===== config.mk =====
export PLATFORM = asap7
export DESIGN_NAME = ccode_update
export DESIGN_NICKNAME = d
export VERILOG_FILES = /design/src/rtl/ccode_update.sv
export SDC_FILE = /design/constraint.sdc
export NUM_CORES = 1
export LEC_CHECK = 0
export ABC_AREA = 1
export CORE_ASPECT_RATIO = 1.1
export CORE_MARGIN = 1
export CORE_UTILIZATION = 40
export CORNER = WC
export DETAILED_ROUTE_END_ITERATION = 8
export DONT_BUFFER_PORTS = 1
export PLACE_DENSITY = 0.56
export SYNTH_ARGS = -nofsm -noshare
export SYNTH_HDL_FRONTEND = slang
export SYNTH_SLANG_ARGS = --single-unit

===== constraint.sdc =====
# times in ps, capacitances in fF
create_clock -name clk -period 285 [get_ports clk]
set_input_delay 57 -clock clk [delete_from_list [all_inputs] [get_ports clk]]
set_output_delay 57 -clock clk [all_outputs]
set_load 3 [all_outputs]

===== src/rtl/ccode_update.sv =====
// ---------------------------------------------------------------------------
// ccode_update
//   Producer side of the NVZ condition-code interface. Derives N, V and Z from
//   single-cycle ALU results or from the multi-cycle (MAC/accumulate) unit,
//   applies a per-opcode write mask and holds the flags in a register that the
//   condition evaluator reads as {N,V,Z}.
//
// Optional feature: define FLAG_FWD_EN to add the nvz_fwd output, a
//   combinational view of the value NVZ takes at the coming clock edge.
//
// Ports
//   clk          in   clock, rising edge
//   rst_n        in   synchronous reset, active-low
//   ex_valid     in   instruction in EX is valid
//   ex_op        in   opcode of the EX instruction (selects the write mask)
//   alu_out      in   single-cycle ALU result
//   alu_ovfl     in   single-cycle ALU overflow
//   multi_cycle  in   EX op completes on the multi-cycle unit
//   mc_done      in   multi-cycle result valid this cycle (1-cycle pulse)
//   mc_result    in   multi-cycle result
//   mc_ovfl      in   multi-cycle overflow
//   stall        in   EX instruction is not accepted this cycle
//   flush        in   squash EX instruction / abort a pending multi-cycle update
//   NVZ          out  registered flags {N,V,Z}
//   flags_busy   out  flags await a multi-cycle result; consumers must stall
//   nvz_fwd      out  (FLAG_FWD_EN only) next value of NVZ
// ---------------------------------------------------------------------------
module ccode_update #(
    parameter int DATA_W = 16
) (
    input  logic              clk,
    input  logic              rst_n,
    input  logic              ex_valid,
    input  logic [3:0]        ex_op,
    input  logic [DATA_W-1:0] alu_out,
    input  logic              alu_ovfl,
    input  logic              multi_cycle,
    input  logic              mc_done,
    input  logic [DATA_W-1:0] mc_result,
    input  logic              mc_ovfl,
    input  logic              stall,
    input  logic              flush,
    output logic [2:0]        NVZ,
    output logic              flags_busy
`ifdef FLAG_FWD_EN
    ,
    output logic [2:0]        nvz_fwd
`endif
);

    typedef enum logic {
        S_IDLE = 1'b0,
        S_WAIT = 1'b1
    } state_t;

    state_t     state_q, state_d;
    logic [2:0] nvz_q,   nvz_d;
    logic [2:0] mask_q,  mask_d;

    logic [2:0] ex_mask;
    logic       accept;

    // Write mask in {N,V,Z} order: arithmetic ops own all three flags,
    // logic/shift ops only own Z, everything else leaves the flags alone.
    function automatic logic [2:0] op_mask(input logic [3:0] op);
        logic [2:0] m;
        case (op)
            4'b0000, 4'b0001, 4'b1000:          m = 3'b111;
            4'b0010, 4'b0100, 4'b0101, 4'b0110: m = 3'b001;
            default:                            m = 3'b000;
        endcase
        return m;
    endfunction

    function automatic logic [2:0] derive(input logic [DATA_W-1:0] r,
                                          input logic              o);
        return {r[DATA_W-1], o, (r == {DATA_W{1'b0}})};
    endfunction

    // Merge freshly derived flags into the held flags under a mask.
    function automatic logic [2:0] merge(input logic [2:0] old_f,
                                         input logic [2:0] new_f,
                                         input logic [2:0] m);
        return (old_f & ~m) | (new_f & m);
    endfunction

    assign ex_mask = op_mask(ex_op);
    // Flush beats stall; opcodes with an empty mask never enter the machine,
    // so a no-flag multi-cycle op cannot make consumers wait for nothing.
    assign accept  = ex_valid & ~stall & ~flush & (ex_mask != 3'b000);

    // Next-state and next-flag logic. In WAIT the EX stage is stalled
    // upstream, so ex_valid is deliberately not looked at there.
    always_comb begin
        state_d = state_q;
        nvz_d   = nvz_q;
        mask_d  = mask_q;
        case (state_q)
            S_IDLE: begin
                if (accept) begin
                    if (multi_cycle) begin
                        mask_d  = ex_mask;
                        state_d = S_WAIT;
                    end else begin
                        nvz_d = merge(nvz_q, derive(alu_out, alu_ovfl), ex_mask);
                    end
                end
            end
            S_WAIT: begin
                if (flush) begin
                    mask_d  = 3'b000;
                    state_d = S_IDLE;
                end else if (mc_done) begin
                    nvz_d   = merge(nvz_q, derive(mc_result, mc_ovfl), mask_q);
                    mask_d  = 3'b000;
                    state_d = S_IDLE;
                end
            end
            default: begin
                mask_d  = 3'b000;
                state_d = S_IDLE;
            end
        endcase
    end

    // State, flag and latched-mask registers; reset dominates everything.
    always_ff @(posedge clk) begin
        if (!rst_n) begin
            state_q <= S_IDLE;
            nvz_q   <= 3'b000;
            mask_q  <= 3'b000;
        end else begin
            state_q <= state_d;
            nvz_q   <= nvz_d;
            mask_q  <= mask_d;
        end
    end

    assign NVZ        = nvz_q;
    assign flags_busy = (state_q == S_WAIT);

`ifdef FLAG_FWD_EN
    // Mirror the register input, including the reset override, so the
    // evaluator sees exactly what NVZ will hold after the edge.
    assign nvz_fwd = rst_n ? nvz_d : 3'b000;
`endif

endmodule


==> results of run 1 <==
[state kept, by name, indices dropped and copies added (netlist names)]
register	flops
mask_q	2
flags_busy	1
NVZ	3
[power by group through the flow]
stage	registers, mW	clock network [mW]	logic [mW]
CTS	0.0205	0.0156	0.0118
floorplan	0.0211	0	0.00965
global route	0.0205	0.0171	0.0129
finish	0.0205	0.0154	0.0122
global placement	0.0212	0	0.0111
detailed placement	0.0212	0	0.0112
[repair_timing]
action / CTS / global route
endpoints found under the setup margin: 4 / 5
pin swaps: 2 / 2
setup buffers: 1 / 4
endpoints found under the hold margin: 1 / 0
hold buffers: 1 / 0
gates resized for setup: 8 / 1
[path summary, 6_finish.rpt]
kind | startpoint | end | slack [ps]
max | flags_busy | NVZ[1] | -28
min | rst_n | NVZ[0] | 12
max reg2reg | flags_busy | NVZ[1] | -28
min reg2reg | mask_q[1] | mask_q[1] | 83
[synth_stat cells, drive strengths merged]
cell type / n / area share (%)
NOR2: 25 / 22
INV: 16 / 8.1
NAND2: 13 / 12
AOI21: 8 / 9.6
OAI21: 8 / 9.6
DFFHQN: 6 / 18
AND3: 4 / 3.6
NAND3: 4 / 6.6
AO21: 3 / 2.8
OR3: 2 / 1.8
AND2: 1 / 0.90
AOI221: 1 / 2.1
BUF: 1 / 1.5
OR2: 1 / 0.90
[area by class of cell]
type / instances / area, um^2
flip-flops and latches: 6 / 1.75
clock buffers: 3 / 0.219
well taps: 36 / 1.05
inverters: 16 / 0.787
repair buffers: 15 / 1.66
fillers: 148 / 9.97
multi-input cells: 70 / 7.13
[routing by layer]
metal | global-route usage, % | wire (um) | vias up
M7 | 0 | 0 | -
M2 | 8.85 | 60 | 349
M6 | 0 | 0 | 0
M5 | 2.80 | 19 | 0
M1 | - | - | 328
M3 | 8.92 | 70 | 65
M4 | 6.41 | 42 | 24
[kinds of logic (layout without fill, tap and decap cells)]
family          Yosys count  in the layout  share of synthesized area, %
simple gates             50             50                          48.4
compound gates           20             20                          24.1
buf+inv                  17             34                          9.57
flops                     6              6                          17.9
[critical path: cells and delay by family (launching register included)]
kind / cells / cell delay [ps]
AND/OR/NAND/NOR: 2 / 61
buffers and inverters: 2 / 56
AO/OA/AOI/OAI: 3 / 85
flip-flops: 1 / 87
[stage by stage]
stage | util [%] | total power [mW] | hold slack (ps) | cell area [um^2]
2_1_floorplan | - | 0.0307 | 57.5 | 9.81
3_3_place_gp | 51.2 | 0.0322 | 58.3 | 11.5
3_5_place_dp | 51.2 | 0.0323 | 59.3 | 11.5
4_1_cts | 54.5 | 0.0480 | 10.9 | 12.3
5_1_grt | 55.8 | 0.0505 | 9.80 | 12.6
6_report | 55.8 | 0.0482 | 11.9 | 12.6
==> results by group, run 1 <==
Drt
  • Vias per Instance: 5.25
  • Total number of vias: 766
  • TritonRoute pass-1 iters: 3
  • Iter 0 DRT Violations: 4
  • Final WL: 193 um
  • Drt drc: 0
  • ANT nets after route: 0
  • Routed len/inst: 1.32 um

Setup path
  • Worst Path Arrival: 343 ps
  • Worst Setup Path Type: flop to flop
  • Worst setup SP type: flop
  • Most used cell, CP: AOI21x1
  • CP Capture Type: flop
  • Crit path max fanout: 3
  • CP required: 315 ps
  • CP Cell Sequence: BUFx3 -> OR2x2 -> OAI21x1 -> INVx2 -> AOI21x1 -> NAND3x1 -> AOI21x1
  • FF-to-FF path depth: 7
  • Max incr delay on CP: 87 ps
  • Slowest-stage cell, CP: DFFHQNx1

Logic synthesis
  • Cells after Synth: 93
  • Synth unique cells: 18
  • Register bit total from synthesis: 6
  • Syn_area_per_cell: 0.105 um^2
  • Post-synthesis sequential area ratio: 17.9%
  • Cell area after synthesis: 9.75 um^2
  • Yosys warns: 1
  • Mapped Nets: 138

Timing
  • Fmax: 3190 MHz
  • Actual slew at the worst max-slew pin: 74.5 ps
  • Unrepaired setup endpoints after global routing: yes
  • Final setup vio count: 5
  • Max_slew headroom: 76.7%
  • Slew Viols, Final: 0
  • Period utilization: 110%
  • Setup Skew: 3.01 ps
  • Worst setup margin: -28.1 ps
  • Setup TNS: -107 ps
  • Final min period: 313 ps
  • Final Hold Vio Count: 0

Finish
  • Final Instance Count excl. Fillers: 146
  • Area Overhead vs Synth: 29.1%
  • Antenna diodes: 0
  • Commonest cells after routing, fill and taps aside: NOR2x1 (24), INVx1 (14), NAND2x1 (12)
  • Most common cell after layout, fill and taps aside: NOR2x1
  • Fraction of final layout cells with drive strength greater than 1: 22.7%
  • Post-layout nets: 157

Clock tree
  • Clock Pin Slew Worst Setup and Hold Paths: 21 ps
  • H-tree depth: 1
  • Clock Tree Buf Depth: 2
  • CTS sink count: 6
  • TritonCTS clock tree: done
  • Clock Root Buffer: BUFx2
  • Worst-Skew Late Latency: 53 ps
  • Num CTS Buffers: 3

Floorplanning
  • Core Region: 22.6 um^2
  • # IOs: 49
  • Chip width: 6.71 um
  • Initial cell density of the core: 43.2%
  • Rows: 18
  • Die area: 48.2 um^2
  • Die H: 7.18 um

Worst hold path
  • Hold Crit Class: input port to flop
  • Hold depth: 2

Pwr
  • Sequential power share: 42.7%
  • Sw frac: 29.3%
  • Share of total power in combinational logic: 25.3%
  • Pint: 0.0339 mW
  • Clock group share of total power: 32.0%
  • Sw power: 0.0141 mW
  • Pleak: 165 nW
  • Worst VDD drop: 1.99 mV
  • PwrDens: 3820 nW/um^2

Placement
  • Final HPWL DP: 180 um
  • Port bufs: 0
  • Gp weighted congestion: 0.497
  • # placed instances: 137
  • Dpl ws: -29.1 ps

Global routing
  • First-pass GRT wire length: 321 um
  • Gr ovfl total: 0
  • Gr usage total: 5.34%
  • Largest net degree at the start of global routing: 6
  • Number of global-route vias before repair: 881

Status
  • Status: complete, but fails checks
  • Violated checks: negative setup slack

Run
  • Max_cap viols: 0
No activity file was read; power rests on OpenSTA's default activity.
==> inputs of run 2 (changes only) <==
- ABC_AREA: 1 -> 0
- CORE_ASPECT_RATIO: 1.1 -> unset
- SETUP_SLACK_MARGIN: unset -> 10.0
==> results by group, run 2 <==
Status
  • Status: complete, but fails checks
  • Violated checks: negative setup slack

Finish
  • Fillers: 92
  • Antenna diodes: 0
  • Final core utilization: 50.7%
  • Max FFs per register: 3
  • Final Instance Count excl. Fillers: 100
  • Commonest cells after routing, fill and taps aside: BUFx2 (12), INVx1 (9), OR4x1 (7)
  • Sequential cell area: 1.75 um^2
  • Multi-input gate area: 4.36 um^2
  • Area Overhead vs Synth: 21.8%
  • Fraction of final layout cells with drive strength greater than 1: 38.6%
  • Most common cell after layout, fill and taps aside: BUFx2
  • Post-layout nets: 117
  • Design area: 8.54 um^2

Timing
  • Actual slew at the worst max-slew pin: 61.8 ps
  • Setup TNS: -223 ps
  • Fmax: 3070 MHz
  • Final Hold Vio Count: 0
  • Setup Skew: 1.83 ps
  • Period utilization: 114%
  • Slew Viols, Final: 0
  • Worst setup margin: -40.8 ps
  • Final min period: 326 ps
  • Unrepaired setup endpoints after global routing: yes
  • Max_slew headroom: 80.7%
  • Final setup vio count: 7

Run
  • Max_cap viols: 0

Logic synthesis
  • Register bit total from synthesis: 6
  • Yosys top cell by area: DFFHQNx1
  • Post-synth top area share: 24.9%
  • Cells after Synth: 60
  • Cell area after synthesis: 7.01 um^2
  • Mapped Nets: 105
  • Synth top area cells: DFFHQNx1 (25%), OR4x1 (10%), OA21x2 (8.7%)
  • Most frequent cells after synthesis: INVx1 (10), OR4x1 (7), DFFHQNx1 (6), OA21x2 (6), OR3x1 (5)
  • Syn_area_per_cell: 0.117 um^2
  • Synth unique cells: 20
  • Yosys warns: 1
  • Most numerous cell in the Yosys netlist: INVx1
  • Main flop type after synthesis: DFFHQNx1
  • Post-synthesis sequential area ratio: 24.9%
  • Post-synth ARST share: 0%

Floorplanning
  • Die H: 6.19 um
  • # IOs: 49
  • Die area: 38.3 um^2
  • Rows: 15
  • Initial cell density of the core: 41.6%
  • Chip width: 6.19 um
  • Core Region: 16.8 um^2

Placement
  • Final HPWL DP: 148 um
  • DP Area: 8.02 um^2
  • Port bufs: 0
  • # placed instances: 94
  • Gp weighted congestion: 0.484

Drt
  • Routed len/inst: 1.65 um
  • DR WL M3: 63 um
  • Drt drc: 0
  • M4 wire len: 37 um
  • ANT nets after route: 0
  • TritonRoute pass-1 iters: 2
  • Vias per Instance: 6.30
  • Iter 0 DRT Violations: 14
  • Total number of vias: 630
  • Final WL: 165 um
  • WL M2: 42 um

Clock tree
  • H-tree depth: 1
  • Num CTS Buffers: 3
  • Worst-Skew Late Latency: 53 ps
  • Clock Pin Slew Worst Setup and Hold Paths: 18 ps
  • CTS sink count: 6
  • TritonCTS clock tree: done
  • Hold buffers post-CTS: 0
  • Clock Tree Buf Depth: 2
  • Clock Root Buffer: BUFx2

Setup path
  • Worst Setup Path Type: flop to flop
  • Crit path max fanout: 3
  • CP required: 320 ps
  • CP Capture Type: flop
  • Worst Path Arrival: 361 ps
  • Worst setup SP type: flop

Worst hold path
  • Hold Crit Class: input port to flop

Global routing
  • Number of global-route vias before repair: 720
  • Largest net degree at the start of global routing: 7
  • First-pass GRT wire length: 254 um
  • Gr usage total: 5.62%
  • Gr ovfl total: 0

Pwr
  • Pleak: 101 nW
  • Sw frac: 23.1%
  • Pint: 0.0311 mW
  • Clock group share of total power: 37.5%
  • Share of total power in combinational logic: 12.7%
  • Worst VDD drop: 1.37 mV
  • Sequential power share: 49.9%
  • Sw power: 0.00937 mW
  • PwrDens: 4750 nW/um^2
run 2: cell count changes after synthesis, moves of 3 or more:
cell	previous run	this run
OA21x2	0	6
OA211x2	0	3
NAND2x1	12	3
AOI21x1	8	1
AND3x1	4	0
OAI21x1	8	1
NAND3x1	4	1
NOR2x1	25	2
INVx1	14	10
OR4x1	0	7
OR5x1	0	4
OR3x1	2	5
run 2: path summary, 6_finish.rpt:
check	from	endpoint	slack, ps	depth (start not counted)
setup / recovery	flags_busy	NVZ[0]	-41	6
hold / removal	rst_n	flags_busy	5	1
setup reg to reg	flags_busy	NVZ[0]	-41	6
hold reg to reg	NVZ[0]	NVZ[0]	124	2
run 2: power groups by stage:
stage               clock, mW  combinational, mW  sequential [mW]
global route           0.0165            0.00545           0.0202
global placement            0            0.00495           0.0208
floorplan                   0            0.00427           0.0208
detailed placement          0            0.00496           0.0208
CTS                    0.0153            0.00508           0.0202
finish                 0.0152            0.00514           0.0202
run 2: worst max-delay path: stages (launching register included):
cell,delay [ps]
DFFHQNx1,83
BUFx3,36
INVx2,11
OR3x1,50
OA33x2,69
NAND2x1,18
OA211x2,40
run 2: logic make-up (layout without fill, tap and decap cells):
| group | Yosys count | after routing | synth area share [%] |
|---|---|---|---|
| AO/OA/AOI/OAI | 15 | 15 | 25.8 |
| flip-flops | 6 | 6 | 24.9 |
| AND/OR/NAND/NOR | 25 | 25 | 36.4 |
| buffers and inverters | 14 | 24 | 12.9 |
run 2: cell type report:
cell class	instances	share of cell area [%]
tap	30	10.2
multi-input combinational	40	51.0
inverter	10	5.29
timing repair buffer	11	10.4
clock buffer	3	2.56
sequential	6	20.5
run 2: metrics by stage:
| step | hold slack (ps) | setup WS (ps) | total power [mW] |
|---|---|---|---|
| floorplan | 62.0 | -73.7 | 0.0250 |
| global placement | 62.8 | -50.8 | 0.0258 |
| detailed placement | 62.8 | -56.4 | 0.0258 |
| CTS | 3.89 | -42.1 | 0.0407 |
| global route | 0.269 | -53.3 | 0.0421 |
| finish | 4.62 | -40.8 | 0.0406 |
run 2: what timing repair did:
item / CTS / global route
setup buffers: 2 / 1
gates resized for setup: 0 / 2
endpoints found under the setup margin: 6 / 7
gates cloned: 0 / 0
run 2: metal layers:
metal,up-vias,part of all wire [%],GRT usage (%)
M6,0,0,0
M5,0,14,2.76
M2,284,25,8.47
M1,245,-,-
M4,30,22,6.21
M3,71,38,10.6
M7,-,0,0
==> inputs of run 3 (changes only) <==
- MAX_ROUTING_LAYER: unset -> M5
==> results by group, run 3 (synthesis results as in run 2) <==
Status
  • Status: complete, but fails checks
  • Violated checks: negative setup slack

Clock tree
  • Worst-Skew Late Latency: 53 ps
  • Hold buffers post-CTS: 0
  • Clock Tree Buf Depth: 2
  • Num CTS Buffers: 3
  • CTS sink count: 6
  • Clock Pin Slew Worst Setup and Hold Paths: 18 ps
  • H-tree depth: 1
  • Clock Root Buffer: BUFx2
  • TritonCTS clock tree: done

Setup path
  • FF-to-FF End: NVZ[0]
  • Crit path max fanout: 3
  • Setup crit start: flags_busy
  • R2r setup slk: -41 ps
  • Crit path to: NVZ[0]
  • CP required: 320 ps
  • FF-to-FF path depth: 6
  • Critical R2R Launch: flags_busy
  • Worst Path Arrival: 361 ps
  • Worst Setup Path Type: flop to flop
  • Worst setup SP type: flop
  • CP Capture Type: flop

Timing
  • Actual slew at the worst max-slew pin: 61.8 ps
  • Final min period: 326 ps
  • Fmax: 3070 MHz
  • Worst setup margin: -40.8 ps
  • Unrepaired setup endpoints after global routing: yes
  • Final setup vio count: 7
  • Setup TNS: -223 ps
  • Setup Skew: 1.83 ps
  • Period utilization: 114%
  • Slew Viols, Final: 0
  • Final Hold Vio Count: 0
  • Max_slew headroom: 80.7%

Drt
  • Final WL: 166 um
  • ANT nets after route: 0
  • TritonRoute pass-1 iters: 2
  • Total number of vias: 627
  • Drt drc: 0
  • Vias per Instance: 6.27
  • Routed len/inst: 1.66 um
  • Iter 0 DRT Violations: 7

Worst hold path
  • Hold Crit Class: input port to flop

Finish
  • Final Instance Count excl. Fillers: 100
  • Max FFs per register: 3
  • Most common cell after layout, fill and taps aside: BUFx2
  • Antenna diodes: 0
  • Multi-input gate area: 4.36 um^2
  • Design area: 8.54 um^2
  • Post-layout nets: 117
  • Sequential cell area: 1.75 um^2
  • Commonest cells after routing, fill and taps aside: BUFx2 (12), INVx1 (9), OR4x1 (7)
  • Fraction of final layout cells with drive strength greater than 1: 38.6%
  • Fillers: 92
  • Area Overhead vs Synth: 21.8%

Global routing
  • Number of global-route vias before repair: 722
  • GR Layer Usage M3: 8.83%
  • Largest net degree at the start of global routing: 7
  • M2 Use GR: 8.47%
  • First-pass GRT wire length: 253 um
  • Gr usage total: 7.33%
  • GR Util M4: 6.21%
  • Grt peak-use layer: M3
  • Gr ovfl total: 0

Placement
  • Port bufs: 0
  • Final HPWL DP: 148 um
  • DP Area: 8.02 um^2
  • Dpl ws: -56.4 ps
  • Gp weighted congestion: 0.535
  • # placed instances: 94

Floorplanning
  • # IOs: 49
  • Die H: 6.19 um
  • Core Region: 16.8 um^2
  • Die area: 38.3 um^2
  • Chip width: 6.19 um
  • Rows: 15
  • Initial cell density of the core: 41.6%

Pwr
  • Clock group share of total power: 37.5%
  • PwrDens: 4750 nW/um^2
  • Sw power: 0.00937 mW
  • Pleak: 101 nW
  • Worst VDD drop: 1.36 mV
  • Sw frac: 23.1%
  • Sequential power share: 49.9%
  • Pint: 0.0311 mW
  • Share of total power in combinational logic: 12.7%

Run
  • Max_cap viols: 0
[run 3: power by group through the flow]
stage	Combinational [mW]	Clock (mW)	Sequential (mW)
after floorplan	0.00427	0	0.0208
after global placement	0.00495	0	0.0208
after detailed placement	0.00496	0	0.0208
after CTS	0.00508	0.0153	0.0202
after global routing	0.00545	0.0165	0.0202
final	0.00514	0.0152	0.0202
[run 3: final cells by class]
class / count / share of cell area, %
timing repair buffer: 11 / 10.4
inverter: 10 / 5.29
sequential: 6 / 20.5
clock buffer: 3 / 2.56
multi-input combinational: 40 / 51.0
tap: 30 / 10.2
[run 3: repair_timing]
action,CTS,global route
resized for setup,0,2
hold endpoints to repair,0,0
setup buffers,2,1
endpoints found under the setup margin,6,7
[run 3: worst min path at each step]
| stage | startpoint | endpoint | slack [ps] | cells after the start |
|---|---|---|---|---|
| after floorplan | rst_n | flags_busy | 62 | 1 |
| after global placement | rst_n | flags_busy | 63 | 1 |
| after detailed placement | rst_n | flags_busy | 63 | 1 |
| after CTS | rst_n | flags_busy | 4 | 1 |
| after global routing | rst_n | flags_busy | 0.3 | 1 |
| final | rst_n | flags_busy | 5 | 1 |
[run 3: metal layers]
layer	vias to the layer above	share of wire (%)	wire, um
M5	0	19	31
M1	245	-	-
M6	0	0	0
M7	-	0	0
M2	282	26	43
M3	70	33	54
M4	30	22	36
[run 3: metrics by stage]
step | util, % | power [mW] | hold slack (ps)
2_1_floorplan | - | 0.0250 | 62.0
3_3_place_gp | 47.6 | 0.0258 | 62.9
3_5_place_dp | 47.6 | 0.0258 | 62.8
4_1_cts | 49.9 | 0.0407 | 3.89
5_1_grt | 50.7 | 0.0421 | 0.269
6_report | 50.7 | 0.0406 | 4.62
[run 3: worst max-delay path, stage by stage (launching register included)]
cell,delay (ps)
DFFHQNx1,83
BUFx3,36
INVx2,11
OR3x1,50
OA33x2,69
NAND2x1,18
OA211x2,40
